[src/rtl/cam_pkg.sv]
// Shared camera timing definitions: exposure FSM states and exposure-time limits.
// Used by both the exposure timer and the exposure controller.
package cam_pkg;

    typedef enum logic [1:0] {
        IDLE    = 2'd0,
        EXPOSE  = 2'd1,
        READOUT = 2'd2
    } exp_state_t;

    localparam logic [4:0] EXP_MIN  = 5'd2;
    localparam logic [4:0] EXP_MAX  = 5'd30;
    localparam logic [4:0] EXP_INIT = 5'd15;

endpackage

[src/rtl/ms_tick_gen.sv]
// Millisecond prescaler: tick is high for one Clk every CLK_PER_MS cycles.
// clr restarts the count so the first tick lands CLK_PER_MS cycles after the clearing edge.
module ms_tick_gen #(
    parameter int CLK_PER_MS = 1000
) (
    input  logic Clk,
    input  logic Reset,
    input  logic clr,
    output logic tick
);

    localparam logic [15:0] LAST = 16'(CLK_PER_MS - 1);

    logic [15:0] cnt;

    assign tick = (cnt == LAST);

    always_ff @(posedge Clk or negedge Reset) begin
        if (!Reset) begin
            cnt <= '0;
        end else if (clr || tick) begin
            cnt <= '0;
        end else begin
            cnt <= cnt + 16'd1;
        end
    end

endmodule

[src/rtl/exposure_timer.sv]
// Exposure timer: times an exposure of Exp_time ms, then a fixed readout window,
// pulsing Ovf5 at end of exposure and Ovf4 at end of readout. State visible on State_dbg.
module exposure_timer
    import cam_pkg::*;
#(
    parameter int CLK_PER_MS  = 1000,
    parameter int READOUT_CYC = 16
) (
    input  logic       Clk,
    input  logic       Reset,
    input  logic       Start_Timer,
    input  logic       Init,
    input  logic       Exp_increase,
    input  logic       Exp_decrease,
    output logic       Ovf5,
    output logic       Ovf4,
    output logic [4:0] Exp_time,
    output logic       Busy,
    output exp_state_t State_dbg
);

    localparam logic [7:0] RD_LAST = 8'(READOUT_CYC - 1);

    exp_state_t state_q, state_d;
    logic       start_prev, inc_prev, dec_prev;
    logic       start_rise, inc_rise, dec_rise;
    logic [4:0] ms_left, ms_d;
    logic [7:0] rd_cnt, rd_d;
    logic [4:0] exp_d;
    logic       ovf5_d, ovf4_d;
    logic       clr, tick;

    assign start_rise = Start_Timer  & ~start_prev;
    assign inc_rise   = Exp_increase & ~inc_prev;
    assign dec_rise   = Exp_decrease & ~dec_prev;
    assign State_dbg  = state_q;

    ms_tick_gen #(.CLK_PER_MS(CLK_PER_MS)) u_tick (
        .Clk   (Clk),
        .Reset (Reset),
        .clr   (clr),
        .tick  (tick)
    );

    always_comb begin
        state_d = state_q;
        ms_d    = ms_left;
        rd_d    = rd_cnt;
        ovf5_d  = 1'b0;
        ovf4_d  = 1'b0;
        clr     = 1'b0;
        case (state_q)
            IDLE: begin
                if (start_rise) begin
                    state_d = EXPOSE;
                    ms_d    = Exp_time;
                    clr     = 1'b1;
                end
            end
            EXPOSE: begin
                // ms_left counts the ms still to run, including the current one
                if (tick) begin
                    if (ms_left == 5'd1) begin
                        ovf5_d  = 1'b1;
                        state_d = READOUT;
                        rd_d    = '0;
                    end else begin
                        ms_d = ms_left - 5'd1;
                    end
                end
            end
            READOUT: begin
                if (rd_cnt == RD_LAST) begin
                    ovf4_d  = 1'b1;
                    state_d = IDLE;
                end else begin
                    rd_d = rd_cnt + 8'd1;
                end
            end
            default: state_d = IDLE;
        endcase
    end

    // Init dominates; simultaneous inc/dec edges cancel; out-of-range steps are dropped
    always_comb begin
        exp_d = Exp_time;
        if (Init) begin
            exp_d = EXP_INIT;
        end else if (inc_rise && dec_rise) begin
            exp_d = Exp_time;
        end else if (inc_rise && (Exp_time < EXP_MAX)) begin
            exp_d = Exp_time + 5'd1;
        end else if (dec_rise && (Exp_time > EXP_MIN)) begin
            exp_d = Exp_time - 5'd1;
        end
    end

    always_ff @(posedge Clk or negedge Reset) begin
        if (!Reset) begin
            state_q    <= IDLE;
            start_prev <= 1'b0;
            inc_prev   <= 1'b0;
            dec_prev   <= 1'b0;
            ms_left    <= '0;
            rd_cnt     <= '0;
            Ovf5       <= 1'b0;
            Ovf4       <= 1'b0;
            Busy       <= 1'b0;
            Exp_time   <= EXP_INIT;
        end else begin
            state_q    <= state_d;
            start_prev <= Start_Timer;
            inc_prev   <= Exp_increase;
            dec_prev   <= Exp_decrease;
            ms_left    <= ms_d;
            rd_cnt     <= rd_d;
            Ovf5       <= ovf5_d;
            Ovf4       <= ovf4_d;
            Busy       <= (state_q != IDLE);
            Exp_time   <= exp_d;
        end
    end

endmodule

[config.mk]
export PLATFORM = ihp-sg13g2
export DESIGN_NAME = exposure_timer
export DESIGN_NICKNAME = d
export VERILOG_FILES = /design/src/rtl/cam_pkg.sv /design/src/rtl/ms_tick_gen.sv /design/src/rtl/exposure_timer.sv
export SDC_FILE = /design/constraint.sdc
export NUM_CORES = 1
export LEC_CHECK = 0
export ABC_AREA = 1
export BUFFER_PORTS_ARGS = -buffer_cell sg13g2_buf_2
export CORE_MARGIN = 24
export CORE_UTILIZATION = 45
export DETAILED_ROUTE_END_ITERATION = 8
export GPL_ROUTABILITY_DRIVEN = 0
export PLACE_DENSITY = 0.67
export SYNTH_ARGS = -nofsm -noshare
export SYNTH_HDL_FRONTEND = slang
export SYNTH_SLANG_ARGS = --single-unit
[constraint.sdc]
create_clock -name Clk -period 1.1 [get_ports Clk]
set_input_delay 0.165 -clock Clk [delete_from_list [all_inputs] [get_ports Clk]]
set_output_delay 0.165 -clock Clk [all_outputs]
set_load 0.005 [all_outputs]
==> reports/qor.yml, run 1 <==
min_period_over_period_pct: 107
numCtsBuffers: 9
netSwitchingPower_mw: 1.00
viasPerCell: 5.28
chipWidth_um: 141
cts_root_buf: "buf_4"
ys_seq_elements: 42
p_seq_share_pct: 59.5
num_antenna_cells: 0
p_per_area_nw_per_um2: 826
wl_metal4_um: 107
slew_viol_final: 0
clkPwrFrac_pct: 16.0
holdWs_ns: 0.0278
placed_cell_area_um2: 4510
finalClockSkew_ns: 0.00408
first_global_vias: 1997
p_leak_nw: 211
rows: 23
status: "finished, violations left"
grt_start_max_net_pins: 9
grt_pass1_wl_um: 10700
synth_top_area_share_pct: 52.9
muxShareOfSynthArea_pct: 0
cts_max_level: 3
worstSetupEndpointType: "flip-flop"
maxCapViolCount: 0
synth_comb_area_leader: "simple AND/OR/NAND/NOR gates"
synthToLayoutAreaGrowth_pct: 30.2
required_ns: 1.20
wirelength_um: 6710
p_sw_share_pct: 24.0
ir_worst_vdd_v: 0.00687
postRouteAntennaNets: 0
die_h_um: 141
cpMaxStageDelayCell: "dfrbpq_1"
synth_top_cell_by_area: "dfrbpq_1"
grt_overflow: 0
startpoint_type: "flip-flop"
syn-num-nets: 270
dieArea_um2: 19900
synthSimpleGateAreaFrac_pct: 29.8
ys_top_cells_by_area: "dfrbpq_1, nor2_1, o21ai_1"
rsz0062_at_grt: "true"
post-route-util_pct: 62.8
synth-xor-area-share_pct: 1.49
max_slew.worst_pin.slew_ns: 0.194
setup_viol: 30
grt.total_usage_pct: 4.71
p_int_mw: 3.18
wl_per_cell_um: 17.9
clk_pin_slew_ns: 0.05
clock_latency_ns: 0.23
port-buffer-count: 15
synth_compound_area_share_pct: 9.66
tritoncts: "done"
syn_area_um2: 3890
antenna_found_initial: 0
drive_gt1_share_pct: 24.7
cts_buffer_depth: 2
yosysSeqAreaShare_pct: 52.9
cpMostUsedCell: "buf_1"
violations: "negative setup slack"
wirelength_metal2_um: 3780
min_period_ns: 1.18
core_area_um2: 8050
critPathArrivalTime_ns: 1.28
syn_area_per_cell_um2: 14.7
tap_cells: 0
cts_sinks: 42
slew-limit-headroom_pct: 92.3
hold_viol: 0
fin_nets: 378
hp-class: "input pin to flip-flop"
critPathKind: "flip-flop to flip-flop"
vias: 1986
yosys_warnings: 1
synth_cells: 264
dp_hpwl_um: 4890
ys_types: 22
worst_slack_ns: -0.0789
drt_iter0_drc: 128
firstDrtPassIters: 4
fin_area_um2: 5060
drcViolationCount: 0
crit_fanout: 2
crit_path_max_incr_delay_ns: 0.19
clock.fmax_mhz: 848
start_util_pct: 48.3
fillCellCount: 443
metal3_wirelength_um: 2830
combPwrFrac_pct: 24.6
fanout_violations: 0
crit_chain: "buf_1 -> buf_1 -> buf_1 -> buf_1 -> buf_1 -> buf_1 -> buf_1 -> buf_1 -> buf_1 -> buf_2 -> nand2_2 -> inv_2 -> nor2_2 -> nor3_2"
ios: 16
layer usage:
layer / global-route usage [%] / share of wire (%) / up-vias
Metal1: - / - / 1114
Metal2: 11.8 / 56 / 841
Metal3: 7.45 / 42 / 31
Metal4: 0.0701 / 1.6 / 0
Metal5: 0 / 0 / -
worst max-delay path, delay by kind of cell, from the launching register on:
family | cells | cell delay (ns)
AND/OR/NAND/NOR | 3 | 0.17
buffers and inverters | 11 | 0.69
flip-flops | 1 | 0.19
synthesized netlist by cell type:
master	instances
dfrbpq_1	42
a21o_1	1
nor2b_1	3
nand2_1	34
and2_1	3
and3_1	1
nand4_1	6
inv_1	38
nor4_1	2
a21oi_1	10
nor2_1	42
nand2_2	4
xnor2_1	4
o21ai_1	30
nand2b_1	4
nand3b_1	1
nor3_2	5
nand3_1	12
nor2_2	3
buf_2	1
inv_2	3
nor3_1	15
what timing repair did:
action | in CTS | in global routing
endpoints found under the hold margin | 0 | 1
pin swaps | 2 | 15
hold buffers | 0 | 1
resized for setup | 14 | 36
setup buffers | 4 | 22
setup endpoints to repair | 29 | 36
power by group through the flow:
stage,clock [mW],sequential (mW),combinational [mW]
after floorplan,0,2.51,0.484
after CTS,0.690,2.49,0.845
after global routing,0.756,2.51,1.16
after global placement,0,2.51,0.790
final,0.668,2.49,1.03
after detailed placement,0,2.52,0.817
area by class of cell:
type                            count  area (um2)  area share [%]
Multi-Input combinational cell    180        1760            34.9
Sequential cell                    42        2060            40.7
Clock buffer                        9         131            2.58
Inverter                           41         241            4.77
Timing Repair Buffer               98         831            16.4
Clock inverter                      6        32.7           0.646
cell usage in the layout, fill, tap and decap left out:
cell,count
inv_4,1
and3_1,1
dfrbpq_2,1
inv_2,7
nor2_1,31
nor3_2,15
nand3b_1,1
nor2b_1,2
dfrbpq_1,41
buf_2,22
nor2_2,14
dlygate4sd3_1,1
a21oi_1,9
nor4_1,1
a21oi_2,1
buf_8,3
nor3_1,5
nor4_2,1
nor2b_2,1
buf_1,69
o21ai_1,30
nand4_1,6
nand2_1,23
a21o_1,1
nand2_2,15
and2_1,3
nand3_1,12
inv_1,39
buf_4,12
nand2b_1,4
xnor2_1,4
per-stage QoR:
step | setup WS [ns] | setup TNS [ns] | instances | total power, mW
2_1_floorplan | -0.0204 | -0.0301 | 264 | 2.99
4_1_cts | -0.0398 | -0.160 | 359 | 4.02
5_1_grt | -0.195 | -3.54 | 376 | 4.42
3_3_place_gp | -0.00255 | -0.00426 | 340 | 3.30
3_5_place_dp | -0.0407 | -0.406 | 340 | 3.33
6_report | -0.0789 | -0.835 | 376 | 4.18
logic make-up after synthesis:
family | Yosys count
AOI/OAI and AO/OA | 41
xor gates and xnor gates | 4
buffers and inverters | 42
DFF | 42
and+or+nand+nor | 135
registers in the layout, indices dropped and copies added, names as in the netlist:
register	cells
inc_prev	1
dec_prev	1
u_tick.cnt	16
ms_left	5
Exp_time	5
rd_cnt	8
Ovf4	1
Busy	1
start_prev	1
State_dbg	2
Ovf5	1
path summary, 6_finish.rpt:
kind                            slack [ns]                 endpoint                    start  cells past startpoint
min in group asynchronous             0.18  u_tick.cnt[7]$_DFF_PN0_                    Reset                      1
worst min register to register        0.30    rd_cnt[3]$_DFFE_PN0P_    rd_cnt[3]$_DFFE_PN0P_                      2
worst min-delay path                  0.03       dec_prev$_DFF_PN0_             Exp_decrease                      1
worst max-delay path                 -0.08  u_tick.cnt[2]$_DFF_PN0_  u_tick.cnt[1]$_DFF_PN0_                     14
max in group asynchronous             0.64  Exp_time[3]$_DFFE_PN1P_                    Reset                      3
worst max register to register       -0.08  u_tick.cnt[2]$_DFF_PN0_  u_tick.cnt[1]$_DFF_PN0_                     14
No activity file was read; power rests on OpenSTA's default activity.
==> run 2: changes to the inputs <==
Settings changed: CORE_ASPECT_RATIO set to 1.1.
==> run 2 against run 1 <==
The run still ends with negative setup slack unresolved. Combinational power down 9.9%. Clock skew increased by 0.0021 ns. Die area barely moved. Sequential share of layout area grew 0.41 points. Final cell count fell by 3.2%. Largest cell class unchanged. Highest routed layer unchanged.
==> reports/qor.yml, run 2 (same netlist as run 1, synthesis figures left out) <==
timing.rr.start: "u_tick.cnt[0]$_DFF_PN0_"
grt_pass1_wl_um: 10800  # +0.87%
hp-class: "input pin to flip-flop"
slew_viol_final: 0  # unchanged
drcViolationCount: 0  # unchanged
cts_buffer_depth: 2  # unchanged
violations: "negative setup slack"
crit_path_max_incr_delay_ns: 0.20  # about the same
dp_hpwl_um: 4840  # -1.0%
tritoncts: "done"
fanout_violations: 0  # unchanged
die_h_um: 145  # +3.2%
grt_start_max_net_pins: 9  # unchanged
setup_viol: 22  # -27%
viasPerCell: 5.28  # about the same
rsz0062_at_grt: "true"
power_mw: 4.09  # -2.3%
critPathArrivalTime_ns: 1.31  # +0.03 ns
hold_end: "start_prev$_DFF_PN0_"
p_per_area_nw_per_um2: 816  # -1.3%
wirelength_um: 6340  # -5.5%
slew-limit-headroom_pct: 92.3  # +0.097 points
rrSetupSlack_ns: -0.1  # -0.02 ns
min_period_over_period_pct: 109  # +1.7 points
rows: 25  # +8.7%
cts_max_level: 3  # unchanged
ir_worst_vdd_v: 0.0136  # +98%
status: "finished, violations left"
hold_viol: 0  # unchanged
antenna_found_initial: 0  # unchanged
layoutNonFillerInstCount: 364  # -3.2%
vias: 1921  # -3.3%
fillCellCount: 460  # +3.8%
cpMaxStageDelayCell: "nand4_1"
worstSetupEndpointType: "flip-flop"
cts_sinks: 42  # unchanged
placed_cell_area_um2: 4480  # -0.60%
final_cell_mix: "buf_1, dfrbpq_1, inv_1, nor2_1, o21ai_1"
holdWs_ns: 0.0366  # +0.00876 ns
worstHoldStart: "Start_Timer"
p_leak_nw: 233  # +10%
wl_per_cell_um: 17.4  # -2.4%
reg.largest.list: "u_tick.cnt (16), rd_cnt (8)"
core_area_um2: 8350  # +3.6%
numCtsBuffers: 9  # unchanged
required_ns: 1.21  # about the same
tap_cells: 0  # unchanged
clock.fmax_mhz: 835  # -1.6%
max_slew.worst_pin.slew_ns: 0.192  # -0.00243 ns
cts_root_buf: "buf_4"
min_period_ns: 1.20  # +0.0191 ns
post-place-ws_ns: -0.0835  # -0.0429 ns
critPathKind: "flip-flop to flip-flop"
fin_area_um2: 5010  # -1.0%
grt.total_usage_pct: 4.73  # +0.016 points
largest_register: "u_tick.cnt"
clk_pin_slew_ns: 0.04  # about the same
r2r_cells: 8  # -6
maxCapViolCount: 0  # unchanged
chipWidth_um: 137  # -3.1%
first_global_vias: 1943  # -2.7%
dieArea_um2: 19900  # about the same
crit_fanout: 4  # +2
final_common_cell: "buf_1"
port-buffer-count: 15  # unchanged
grt_overflow: 0  # unchanged
num_antenna_cells: 0  # unchanged
placed_cells: 335  # -1.5%
drive_gt1_share_pct: 24.2  # -0.56 points
worst_slack_ns: -0.0979  # -0.0191 ns
drt_iter0_drc: 153  # +20%
fin_nets: 366  # -3.2%
synthToLayoutAreaGrowth_pct: 28.9
reg2reg_to: "u_tick.cnt[15]$_DFF_PN0_"
startpoint_type: "flip-flop"
start_util_pct: 46.6  # -1.7 points
largest_reg_flops: 16  # unchanged
finalClockSkew_ns: 0.00619  # +0.00211 ns
holdPathStages: 1  # unchanged
postRouteAntennaNets: 0  # unchanged
crit_chain: "nand3_1 -> buf_1 -> nor3_2 -> nand4_1 -> nor3_2 -> nand3_1 -> nand2_1 -> a21oi_1"
firstDrtPassIters: 4  # unchanged
clock_latency_ns: 0.23  # about the same
ios: 16  # unchanged
[run 2: final cells by class]
type | instances | area (um2) | area share, %
clock buffer | 9 | 131 | 2.61
clock inverter | 6 | 32.7 | 0.652
inverter | 41 | 234 | 4.67
multi-input combinational | 180 | 1730 | 34.6
sequential | 42 | 2060 | 41.1
timing repair buffer | 86 | 820 | 16.4
[run 2: power breakdown]
part           total, mW  internal, mW  switching (mW)
sequential          2.49          2.40          0.0894
clock              0.670         0.317           0.353
combinational      0.928         0.415           0.513
[run 2: routing by layer]
| layer | wire length, um | share of wire (%) | vias to the layer above | track usage [%] |
|---|---|---|---|---|
| Metal1 | - | - | 1094 | - |
| Metal4 | 135 | 2.1 | 0 | 0 |
| Metal5 | 0 | 0 | - | 0 |
| Metal2 | 3500 | 55 | 791 | 12.0 |
| Metal3 | 2700 | 43 | 36 | 7.31 |
[run 2: worst max path at each step]
stage	startpoint	end	slack (ns)	cells after the start
after floorplan	u_tick.cnt[7]$_DFF_PN0_	ms_left[4]$_DFFE_PN0P_	-0.02	9
after global placement	Exp_increase	Exp_time[2]$_DFFE_PN1P_	-0.004	7
after detailed placement	u_tick.cnt[2]$_DFF_PN0_	u_tick.cnt[15]$_DFF_PN0_	-0.08	7
after CTS	u_tick.cnt[0]$_DFF_PN0_	ms_left[0]$_DFFE_PN0P_	-0.09	10
after global routing	u_tick.cnt[0]$_DFF_PN0_	u_tick.cnt[15]$_DFF_PN0_	-0.19	7
final	u_tick.cnt[0]$_DFF_PN0_	u_tick.cnt[15]$_DFF_PN0_	-0.1	8
[run 2: what timing repair did]
item	4_1_cts	5_1_grt
endpoints found under the setup margin	14	36
resized for setup	3	40
hold endpoints to repair	0	2
hold buffers	0	2
setup buffers	7	5
pin swaps	4	6
[run 2: through the flow]
step / setup TNS [ns] / util (%)
final: -0.983 / 60.0
after global routing: -4.03 / 60.0
after CTS: -1.47 / 56.6
after detailed placement: -0.430 / 53.7
after global placement: -0.0147 / 53.7
after floorplan: -0.0301 / -
[run 2: worst max-delay path, delay by kind of cell, from the launching register on]
family,cells,cell delay [ns]
AOI/OAI and AO/OA,1,0.06
DFF,1,0.19
and+or+nand+nor,6,0.73
buffers and inverters,1,0.10
